## src/rtl/mux_stream_n1.sv

```systemverilog
// mux_stream_n1 -- parametrised N:1 streaming multiplexer with a one-entry
// registered output stage and valid/ready handshake on every channel.
//
// Optional feature macro: MUX_STREAM_RR_EN
//   defined   : round-robin arbiter and pointer are built; inMode selects
//               fixed-select (0) or round-robin (1) channel choice.
//   undefined : fixed-select only; inMode is ignored.
//
// Ports:
//   inClk      clock, rising edge
//   inRst      asynchronous active-high reset
//   inData     NB_CH*WIDTH packed channel data, channel k at [k*WIDTH +: WIDTH]
//   inValid    per-channel valid
//   outReady   per-channel ready (only the active channel can be high)
//   inSel      requested channel for fixed mode
//   inSelLoad  load inSel into the select register (out-of-range ignored)
//   inMode     0 = fixed select, 1 = round-robin (RR builds only)
//   outData    registered output word
//   outValid   outData valid
//   inReady    downstream ready
//   outSel     channel index of the word held in outData
module mux_stream_n1 #(
    parameter  int NB_CH = 4,
    parameter  int WIDTH = 4,
    localparam int SEL_W = $clog2(NB_CH)
) (
    input  logic                   inClk,
    input  logic                   inRst,
    input  logic [NB_CH*WIDTH-1:0] inData,
    input  logic [NB_CH-1:0]       inValid,
    output logic [NB_CH-1:0]       outReady,
    input  logic [SEL_W-1:0]       inSel,
    input  logic                   inSelLoad,
    input  logic                   inMode,
    output logic [WIDTH-1:0]       outData,
    output logic                   outValid,
    input  logic                   inReady,
    output logic [SEL_W-1:0]       outSel
);

    localparam int unsigned    NB     = NB_CH;
    localparam logic [SEL_W:0] NB_LIM = (SEL_W+1)'(NB_CH);

    logic [SEL_W-1:0] sel_q;
    logic [SEL_W-1:0] active;
    logic [WIDTH-1:0] data_sel;
    logic             acc;
    logic             xfer;
    logic             sel_ok;

    assign acc    = !outValid || inReady;
    assign sel_ok = {1'b0, inSel} < NB_LIM;

`ifdef MUX_STREAM_RR_EN
    logic [SEL_W-1:0] ptr_q;
    logic [SEL_W-1:0] grant;
    logic             found;
    int unsigned      idx;

    // Cyclic search starting just after the last granted channel; with no
    // valid channel the grant parks on ptr+1 so ready is still offered there.
    always_comb begin
        found = 1'b0;
        idx   = 0;
        grant = SEL_W'((32'(ptr_q) + 32'd1) % NB);
        for (int unsigned i = 1; i <= NB; i++) begin
            idx = (32'(ptr_q) + i) % NB;
            if (!found && inValid[idx[SEL_W-1:0]]) begin
                grant = idx[SEL_W-1:0];
                found = 1'b1;
            end
        end
    end

    assign active = inMode ? grant : sel_q;

    always_ff @(posedge inClk or posedge inRst) begin
        if (inRst) begin
            ptr_q <= SEL_W'(NB_CH - 1);
        end else if (xfer && inMode) begin
            ptr_q <= active;
        end
    end
`else
    logic unused_mode;
    assign unused_mode = inMode;
    assign active      = sel_q;
`endif

    always_comb begin
        outReady = '0;
        data_sel = '0;
        for (int unsigned k = 0; k < NB; k++) begin
            if (active == SEL_W'(k)) begin
                outReady[k] = acc && !inRst;
                data_sel    = inData[k*WIDTH +: WIDTH];
            end
        end
    end

    assign xfer = |(outReady & inValid);

    always_ff @(posedge inClk or posedge inRst) begin
        if (inRst) begin
            outData  <= '0;
            outValid <= 1'b0;
            outSel   <= '0;
        end else if (acc) begin
            if (xfer) begin
                outData  <= data_sel;
                outSel   <= active;
                outValid <= 1'b1;
            end else begin
                outValid <= 1'b0;
            end
        end
    end

    // A load in the same cycle as a transfer only affects the next cycle,
    // because active is taken from the register value before this edge.
    always_ff @(posedge inClk or posedge inRst) begin
        if (inRst) begin
            sel_q <= '0;
        end else if (inSelLoad && sel_ok) begin
            sel_q <= inSel;
        end
    end

endmodule

```

## config.mk

```make
export PLATFORM = asap7
export DESIGN_NAME = mux_stream_n1
export DESIGN_NICKNAME = d
export VERILOG_FILES = /design/src/rtl/mux_stream_n1.sv
export SDC_FILE = /design/constraint.sdc
export NUM_CORES = 1
export LEC_CHECK = 0
export BUFFER_PORTS_ARGS = -buffer_cell BUFx2_ASAP7_75t_R
export CAP_MARGIN = 30
export CORE_AREA = 2.5 2.5 8.9 9.1
export CORNER = TC
export CTS_CLUSTER_SIZE = 28
export DETAILED_ROUTE_END_ITERATION = 12
export DIE_AREA = 0 0 11.4 11.6
export HOLD_SLACK_MARGIN = 2.0
export PLACE_DENSITY = 0.55
export SYNTH_ARGS = -nofsm -noshare
export SYNTH_HDL_FRONTEND = slang
export SYNTH_SLANG_ARGS = --single-unit
```

## constraint.sdc

```tcl
# times in ps, capacitances in fF
create_clock -name inClk -period 310 [get_ports inClk]
set_input_delay 62 -clock inClk [delete_from_list [all_inputs] [get_ports inClk]]
set_output_delay 62 -clock inClk [all_outputs]
set_load 10 [all_outputs]
```

# Word-level counts from Yosys, hierarchy flattened

Cells that the tools add are included.
W data, S select, Z words.

Output and inout bits: 11
Register bits after elaboration: 9
Logic and storage cells: 24
Input bits: 27

Reduce and logical (&&, ||, !) cells: 7
Bitwise operators: 1
Equality and inequality tests: 3
Muxes and demuxes: 9

Operator list:

| kind                 | number |
|---|---|
| $mux W4              | 4 |
| $mux W1              | 5 |
| $and A4 B4 Y4        | 1 |
| $eq A2 B2 Y1 const B | 2 |
| $reduce_or A4 Y1     | 1 |
| $eq A2 B1 Y1 const B | 1 |
| $logic_not A1 Y1     | 2 |
| $logic_not A2 Y1     | 1 |
| $reduce_and A2 Y1    | 1 |
| $logic_and A1 B1 Y1  | 1 |
| $logic_or A1 B1 Y1   | 1 |

# Logic depth before layout (Yosys ltp)

Gate-level depths: netlist of run 1.

Depth after elaboration: 7
Mapped depth: 6
Mapped depth without buffers: 5

# Worst setup path after synthesis of run 1

Ideal clock, no wire load.

Path kind: reg-to-output
From: register sel_q[1], in the netlist active[1]
To: output port outReady[3]
Arrival time: 202.1 ps
Data required time: 248.0 ps
Setup slack: 45.9 ps
Path buffers: 2
Stages on the path, launching flop included: 5
Cell sequence: DFFASRHQNx1 > BUFx12f > BUFx2 > OR4x1 > INVx1

Cells in the longest elaborated chain, start to end: 2

RTL lines:

| element                  | RTL line | text |
|---|---|---|
| start: declaration       | 44       | `logic [SEL_W-1:0] sel_q;` |
| start signal: assignment | 125      | `sel_q <= inSel;` |
| $eq A2 B2 Y1             | 94       | `if (active == SEL_W'(k)) begin` |
| $mux W1                  | 94       |  |
| end: declaration         | 31       | `output logic [NB_CH-1:0] outReady,` |

Every way passes these cells.

# Worst setup path in the final report of run 1

Ends and elaborated chain as after synthesis.

==> results.yml, run 1 <==
finish:
  design_area_um2: 14.00
  drive_gt1_frac: 0.5041
  mostFrequentLayoutCell: "BUFx2"
  syn_to_final_growth_pct: 44.36
  final_cell_mix: "40 x BUFx2, 16 x INVx1, 11 x OAI21x1"
  diodes: 0
  nFillCells: 239
  finish.utilization: 0.3567
  final_nets: 151
clocking:
  htree_num_levels: 1
  root_buffer: "BUFx2"
  clockBufferDepth: 2
  ctsResizeCount: 0
  clk_latency_ps: 37
  cts_buffers: 3
  clock-sinks: 9
  holdBufCountCts: 0
  cts_setup_buffers: 0
  cts_tree: "built"
  clk_pin_slew_ps: 17
sta:
  whs_ps: 43.06
  worst_pin_slew_ps: 94.10
  setup_tns_ps: 0
  rsz0062_at_grt: "false"
  setup_viol: 0
  period_needed_ps: 292.0
  slew_headroom: 0.7059
  hold_viol_final: 0
  slew_violations: 0
  min_period_over_period: 0.9420
  clock_skew_ps: 1.871
  clock.fmax_ghz: 3.424
drt:
  drt-total-wl_um: 250
  viasPerCell: 4.627
  ant_nets: 0
  vias: 782
  drcViolationCount: 0
  drt-pass1-iter-count: 4
  drt-initial-drc-count: 37
  wl_per_cell_um: 1.479
global_routing:
  grt_pass1_vias: 772
  grt_start_max_net_pins: 13
  grt_use_total: 0.02331
  grt_overflow: 0
  grt_pass1_wl_um: 388
pwr:
  irDropWorstVdd_v: 0.002522
  seqPwrFrac: 0.321
  power.clock.fraction: 0.145
  p_comb_frac: 0.534
  internal_power_mw: 0.08593
  switching_power_mw: 0.07855
  cellPowerDensity_mw_per_mm2: 11750
  sw_frac_of_total: 0.4775
  p_leak_nw: 9.415
worst_setup_path:
  worstPathArrival_ps: 230
  crit_required_ps: 248
  endpoint_kind: "output port"
  path_class: "flip-flop to output port"
  slowest_delay_ps: 95
  cp_num_buf_inv: 2
  cp_max_fo: 7
  critPathTopFamily: "flip-flops"
  path_cells: "OR4x1 > INVx1 > BUFx2"
  slowest_stage: "DFFASRHQNx1"
  startpoint_type: "flip-flop"
floorplanning:
  die_area_um2: 132.2
  core_area_um2: 39.23
  io_pins: 38
  initial_utilization: 0.2471
  row_count: 23
  die_w_um: 11.40
  die_h_um: 11.60
logic_synthesis:
  synth-adder-area-share: 0
  synth_area_per_cell_um2: 0.1276
  synthCells: 76
  synth_area_um2: 9.696
  yosysWarnings: 1
  yosysUniqueCellTypes: 21
  yosys.area_share.simple: 0.2180
  synth_comb_area_leader: "compound AO/OA/AOI/OAI gates"
  yosysSeqAreaShare: 0.3519
  ys_ff_latch: 9
  synthXorXnorAreaFrac: 0
  synth_compound_area_frac: 0.2812
job:
  maxCapViolCount: 0
placement:
  routabilityCongestion: 0.4654
  dp_hpwl_um: 237.6
  port_buffers: 36
  dpl_cell_area_um2: 13.71
run_status:
  status: "finished clean"
hold_path:
  hp-class: "primary input to async pin"
[per-layer routing]
metal	vias to the layer above	wire length, um	track usage
M1	334	-	-
M2	380	84	0.04014
M3	53	80	0.03024
M4	15	55	0.02763
M5	0	28	0.02136
M6	0	0	0
M7	-	0	0
[kinds of logic (layout without fill, tap and decap cells)]
| logic type | count (synthesis) | in the layout |
|---|---|---|
| AO/OA/AOI/OAI | 23 | 23 |
| buffers and inverters | 21 | 60 |
| flip-flops | 9 | 9 |
| other | 1 | 9 |
| AND/OR/NAND/NOR | 22 | 22 |
[synth_stat cells (all sizes together)]
cell type / count / area [um2]
INV: 18 / 0.9185
OAI21: 11 / 1.283
DFFASRHQN: 9 / 3.412
AND3: 7 / 0.6707
NAND2: 7 / 0.6707
OR2: 5 / 0.4374
AO221: 4 / 0.5832
OA211: 4 / 0.4666
BUF: 3 / 0.4811
OA21: 3 / 0.3062
NOR2: 2 / 0.2333
AO21: 1 / 0.08748
OR4: 1 / 0.1021
TIEHI: 1 / 0.04374
[worst reg2reg max path: cells and delay by family (launching register included)]
family                 cells  stage delay, ps
DFF                        1              95
buffers and inverters      1              24
AOI/OAI and AO/OA          2              54
and+or+nand+nor            2              65
[state kept, by name (all words and copies together) (netlist names)]
signal	count
active	2
outSel	2
outData	4
outValid	1
[final timing paths]
| path | slack (ps) | depth (start not counted) | start | endpoint |
|---|---|---|---|---|
| max | 18 | 3 | active[1] | outReady[3] |
| max in group asynchronous | 246 | 2 | inRst | outData[3] |
| min in group inClk | 51 | 3 | inSelLoad | active[0] |
| min | 43 | 2 | inRst | active[0] |
| max reg2reg | 55 | 5 | active[1] | outSel[0] |
| min reg2reg | 56 | 1 | outData[3] | outData[3] |
[metrics by stage]
| stage | total power, mW | worst slack (ps) | std cells |
|---|---|---|---|
| after floorplan | 0.1231 | 45.89 | 84 |
| after global placement | 0.1427 | 56.89 | 165 |
| after detailed placement | 0.1433 | 53.38 | 165 |
| after CTS | 0.1668 | 16.26 | 169 |
| after global routing | 0.1715 | 11.12 | 169 |
| final | 0.1645 | 17.98 | 169 |
[power groups by stage]
stage | Sequential [mW] | Clock [mW] | Combinational [mW]
6_report | 0.0529 | 0.0238 | 0.0878
3_3_place_gp | 0.0536 | 0 | 0.0890
4_1_cts | 0.0531 | 0.0243 | 0.0895
5_1_grt | 0.0537 | 0.0254 | 0.0924
3_5_place_dp | 0.0539 | 0 | 0.0895
2_1_floorplan | 0.0514 | 0 | 0.0717
[layout make-up]
class / count / area (um2) / area share
multi-input combinational: 45 / 4.841 / 0.3458
tap: 46 / 1.341 / 0.09583
clock buffer: 4 / 0.2916 / 0.02083
tie: 9 / 0.3937 / 0.02813
timing repair buffer: 38 / 2.799 / 0.2000
sequential: 9 / 3.412 / 0.2438
inverter: 18 / 0.9185 / 0.06563
(Power assumes the default switching activity.)
==> inputs of run 2 (changes only) <==
--- a/config.mk
+++ b/config.mk
@@ -6,7 +6,6 @@
 export NUM_CORES = 1
 export LEC_CHECK = 0
 export BUFFER_PORTS_ARGS = -buffer_cell BUFx2_ASAP7_75t_R
-export CAP_MARGIN = 30
 export CORE_AREA = 2.5 2.5 8.9 9.1
 export CORNER = TC
 export CTS_CLUSTER_SIZE = 28
==> constraint.sdc (replaced) <==
# times in ps, capacitances in fF
create_clock -name inClk -period 270 [get_ports inClk]
set_input_delay 54 -clock inClk [delete_from_list [all_inputs] [get_ports inClk]]
set_output_delay 54 -clock inClk [all_outputs]
set_load 10 [all_outputs]
==> run 2 against run 1 <==
  * Via count grew 3.2%
  * Clock-buffer cell count is the same
  * Utilization grew 1.1 points
  * Critical path type unchanged
  * Clock power grew 18%
  * Largest cell class unchanged
  * Sequential share of layout area shrank 0.74 points
  * Final cell count grew 1.8%
==> results.yml, run 2 (same netlist as run 1, synthesis figures left out) <==
pwr:
  switching_power_mw: 0.09151
  p_leak_nw: 10.20
  internal_power_mw: 0.1012
  p_comb_frac: 0.547
  irDropWorstVdd_v: 0.002758
  cellPowerDensity_mw_per_mm2: 13350
  sw_frac_of_total: 0.4747
  seqPwrFrac: 0.307
  power.clock.fraction: 0.145
placement:
  dp_hpwl_um: 238.8
  port_buffers: 36
  routabilityCongestion: 0.4639
  dp_cells: 165
  dpl_cell_area_um2: 13.76
global_routing:
  grtUsagem2: 0.04219
  grt_overflow: 0
  grt_use_total: 0.02454
  grt-busiest-layer: "M2"
  grt_pass1_wl_um: 410
  use_m3: 0.03229
  grt_start_max_net_pins: 19
  grt_util_m4: 0.02792
  grt_pass1_vias: 820
drt:
  viasPerCell: 4.692
  drt-pass1-iter-count: 3
  wl_per_cell_um: 1.506
  drt-total-wl_um: 259
  drcViolationCount: 0
  ant_nets: 0
  drt-initial-drc-count: 31
  vias: 807
sta:
  slew_violations: 0
  min_period_over_period: 0.9701
  setup_viol: 0
  worst_pin_slew_ps: 73.33
  whs_ps: 32.36
  rsz0062_at_grt: "false"
  slew_headroom: 0.7708
  setup_tns_ps: 0
  clock_skew_ps: 2.935
  period_needed_ps: 261.9
  clock.fmax_ghz: 3.818
  hold_viol_final: 0
floorplanning:
  io_pins: 38
  initial_utilization: 0.2471
  row_count: 23
  die_h_um: 11.60
  die_area_um2: 132.2
  die_w_um: 11.40
  core_area_um2: 39.23
finish:
  final_cell_mix: "36 x BUFx2, 16 x INVx1, 11 x OAI21x1"
  design_area_um2: 14.43
  drive_gt1_frac: 0.5159
  largest_register_ffs: 4
  mostFrequentLayoutCell: "BUFx2"
  nFillCells: 228
  syn_to_final_growth_pct: 48.87
  final_nets: 154
  fin_cells: 172
  diodes: 0
  top_register: "outData"
  finish.utilization: 0.3679
run_status:
  status: "finished clean"
worst_setup_path:
  rrSetupSlack_ps: 18
  endpoint_kind: "output port"
  slowest_stage: "DFFASRHQNx1"
  cp_max_fo: 3
  worstPathArrival_ps: 208
  path_cells: "NOR2x1 > OR4x1 > INVx1 > BUFx6f"
  path_class: "flip-flop to output port"
  startpoint_type: "flip-flop"
  slowest_delay_ps: 63
  crit_required_ps: 216
clocking:
  clk_pin_slew_ps: 18
  clockBufferDepth: 2
  htree_num_levels: 1
  cts_tree: "built"
  root_buffer: "BUFx2"
  clock-sinks: 9
  clk_latency_ps: 38
  cts_buffers: 3
  holdBufCountCts: 0
hold_path:
  hp-class: "primary input to async pin"
job:
  maxCapViolCount: 0
-- run 2: what timing repair did --
| action | CTS | global route |
|---|---|---|
| pin swaps | 1 | 2 |
| setup endpoints to repair | 4 | 4 |
| cloned | 0 | 0 |
| gates resized for setup | 4 | 2 |
| endpoints found under the hold margin | 0 | 0 |
| setup buffers | 0 | 3 |
-- run 2: per-layer routing --
metal | part of all wire | wire length, um
M4 | 0.22 | 57
M2 | 0.34 | 89
M5 | 0.12 | 30
M3 | 0.32 | 82
M7 | 0 | 0
M6 | 0 | 0
-- run 2: area by class of cell --
type | instances | area (um2) | area share
multi-input combinational | 45 | 4.841 | 0.3354
tap | 46 | 1.341 | 0.09293
sequential | 9 | 3.412 | 0.2364
inverter | 18 | 0.9185 | 0.06364
clock buffer | 4 | 0.2916 | 0.02020
tie | 9 | 0.3937 | 0.02727
timing repair buffer | 41 | 3.237 | 0.2242
-- run 2: power groups by stage --
| stage | logic [mW] | clock network (mW) | registers [mW] |
|---|---|---|---|
| 2_1_floorplan | 0.0823 | 0 | 0.0591 |
| 3_3_place_gp | 0.104 | 0 | 0.0601 |
| 3_5_place_dp | 0.105 | 0 | 0.0605 |
| 4_1_cts | 0.105 | 0.0285 | 0.0596 |
| 5_1_grt | 0.111 | 0.0299 | 0.0602 |
| 6_report | 0.106 | 0.0280 | 0.0592 |
-- run 2: stage by stage --
step                setup WS, ps  power [mW]
finish                     8.084      0.1928
global route              0.4797      0.2008
CTS                        1.608      0.1932
detailed placement         30.41      0.1651
global placement           32.72      0.1643
floorplan                  13.89      0.1414
-- run 2: worst max-delay path: cells and delay by family (launching register included) --
family        cells  cell delay (ps)
flops             1               63
simple gates      2               68
buf+inv           2               36
-- run 2: worst paths after layout --
path                            start     endpoint  depth (start not counted)
setup / recovery             outValid  outReady[3]                          4
setup reg to reg            active[1]    outSel[0]                          6
max in group asynchronous       inRst   outData[3]                          2
hold / removal                  inRst    active[0]                          2
hold reg to reg            outData[1]   outData[1]                          1
min in group inClk          inSelLoad    active[0]                          3
==> inputs of run 3 (changes only) <==
--- a/config.mk
+++ b/config.mk
@@ -6,13 +6,15 @@
 export NUM_CORES = 1
 export LEC_CHECK = 0
 export BUFFER_PORTS_ARGS = -buffer_cell BUFx2_ASAP7_75t_R
+export CELL_PAD_IN_SITES_DETAIL_PLACEMENT = 1
+export CELL_PAD_IN_SITES_GLOBAL_PLACEMENT = 2
 export CORE_AREA = 2.5 2.5 8.9 9.1
 export CORNER = TC
 export CTS_CLUSTER_SIZE = 28
 export DETAILED_ROUTE_END_ITERATION = 12
 export DIE_AREA = 0 0 11.4 11.6
 export HOLD_SLACK_MARGIN = 2.0
-export PLACE_DENSITY = 0.55
+export PLACE_DENSITY = 0.8
 export SYNTH_ARGS = -nofsm -noshare
 export SYNTH_HDL_FRONTEND = slang
 export SYNTH_SLANG_ARGS = --single-unit
==> run 3 against run 2 <==
  * Utilization up 0.15 points
  * Combinational power about the same
  * Critical path type unchanged
  * Register-to-register slack gained 3 ps
  * Non-clock buffer count increased by 1
  * Hold slack better by 1.5 ps
  * Power is essentially flat
  * Highest routed layer unchanged
  * Clock-buffer cell count is the same
  * Setup slack improved by 1.3 ps
==> results.yml, run 3 (same netlist as run 1, synthesis figures left out) <==
clocking:
  clockBufferDepth: 2
  clk_pin_slew_ps: 16
  cts_tree: "built"
  root_buffer: "BUFx2"
  clk_latency_ps: 37
  cts_buffers: 3
  clock-sinks: 9
  htree_num_levels: 1
  holdBufCountCts: 0
floorplanning:
  core_area_um2: 39.23
  die_w_um: 11.40
  die_area_um2: 132.2
  initial_utilization: 0.2471
  io_pins: 38
  row_count: 23
  die_h_um: 11.60
sta:
  setup_viol: 0
  worst_pin_slew_ps: 71.13
  fin_ws_ps: 9.381
  slew_violations: 0
  clock.fmax_ghz: 3.837
  period_needed_ps: 260.6
  rsz0062_at_grt: "false"
  setup_tns_ps: 0
  slew_headroom: 0.7777
  min_period_over_period: 0.9653
  hold_viol_final: 0
  clock_skew_ps: 1.998
worst_setup_path:
  crit_required_ps: 216
  worstPathArrival_ps: 207
  startpoint_type: "flip-flop"
  endpoint_kind: "output port"
  cp_num_buf_inv: 2
  slowest_stage: "DFFASRHQNx1"
  slowest_delay_ps: 62
  critPathTopFamily: "simple AND/OR/NAND/NOR gates"
  cp_max_fo: 3
  path_class: "flip-flop to output port"
  path_cells: "NOR2x1 > OR4x1 > INVx1 > BUFx4f"
drt:
  drt-initial-drc-count: 19
  ant_nets: 0
  drt-pass1-iter-count: 2
  wl_per_cell_um: 1.566
  drt-total-wl_um: 271
  vias: 813
  drcViolationCount: 0
  viasPerCell: 4.699
pwr:
  irDropWorstVdd_v: 0.002708
  cellPowerDensity_mw_per_mm2: 13310
  p_leak_nw: 10.21
global_routing:
  grt_use_total: 0.02510
  grt_pass1_wl_um: 430
  grt_overflow: 0
  grt_pass1_vias: 857
  grt_start_max_net_pins: 19
placement:
  port_buffers: 36
  dpl_cell_area_um2: 13.76
  dp_hpwl_um: 251.2
  pre_cts_ws_ps: 20.28
  routabilityCongestion: 0.4708
hold_path:
  hp-class: "primary input to async pin"
finish:
  final_cell_mix: "36 x BUFx2, 16 x INVx1, 11 x OAI21x1"
  final_nets: 155
  design_area_um2: 14.49
  syn_to_final_growth_pct: 49.47
  nFillCells: 261
  mostFrequentLayoutCell: "BUFx2"
  drive_gt1_frac: 0.5197
  diodes: 0
  top_register: "outData"
  largest_register_ffs: 4
job:
  maxCapViolCount: 0
run_status:
  status: "finished clean"
[run 3: changes by cell type in the layout (fill, tap and decap cells not counted)]
cell	delta
BUFx6f	-1
BUFx3	+1
BUFx4f	+1
[run 3: path summary, 6_finish.rpt]
| kind | startpoint | end | slack (ps) | cells past startpoint |
|---|---|---|---|---|
| worst max-delay path | outValid | outReady[3] | 9 | 4 |
| worst min-delay path | inRst | active[1] | 34 | 2 |
| worst max register to register | active[0] | outSel[0] | 21 | 6 |
| worst min register to register | outData[2] | outData[2] | 56 | 1 |
| max in group asynchronous | inRst | outData[3] | 213 | 2 |
| min in group inClk | inSelLoad | active[0] | 44 | 3 |
[run 3: metrics by stage]
step	utilization	instances	hold slack [ps]	power (mW)
final	0.3694	173	33.91	0.1929
after global placement	0.3508	165	56.86	0.1642
after global routing	0.3694	173	36.14	0.2006
after floorplan	-	84	51.59	0.1414
after detailed placement	0.3508	165	57.30	0.1656
after CTS	0.3642	171	35.64	0.1941
[run 3: power by group]
group          internal [mW]  switching, mW  leakage (nW)
clock                 0.0149         0.0123         0.273
combinational         0.0353         0.0710          8.33
sequential            0.0512        0.00818          1.61
[run 3: worst register-to-register path, delay by kind of cell (launching register included)]
kind / cells / stage delay (ps)
AO/OA/AOI/OAI: 2 / 54
buffers and inverters: 2 / 48
flip-flops: 1 / 72
AND/OR/NAND/NOR: 2 / 59
[run 3: final cells by class]
type / instances / area, um2 / share of cell area
clock buffer: 4 / 0.2916 / 0.02012
inverter: 18 / 0.9185 / 0.06338
multi-input combinational: 45 / 4.841 / 0.3340
sequential: 9 / 3.412 / 0.2354
tap: 46 / 1.341 / 0.09256
tie: 9 / 0.3937 / 0.02716
timing repair buffer: 42 / 3.295 / 0.2274
[run 3: repair_timing]
| action | 4_1_cts | 5_1_grt |
|---|---|---|
| pin swaps | 0 | 2 |
| setup endpoints to repair | 4 | 4 |
| gates resized for setup | 4 | 1 |
| setup buffers | 2 | 2 |
[run 3: per-layer routing]
metal / track usage / wire length (um)
M4: 0.03204 / 65
M3: 0.03661 / 90
M2: 0.04041 / 91
M7: 0 / 0
M5: 0.01861 / 25
M6: 0 / 0
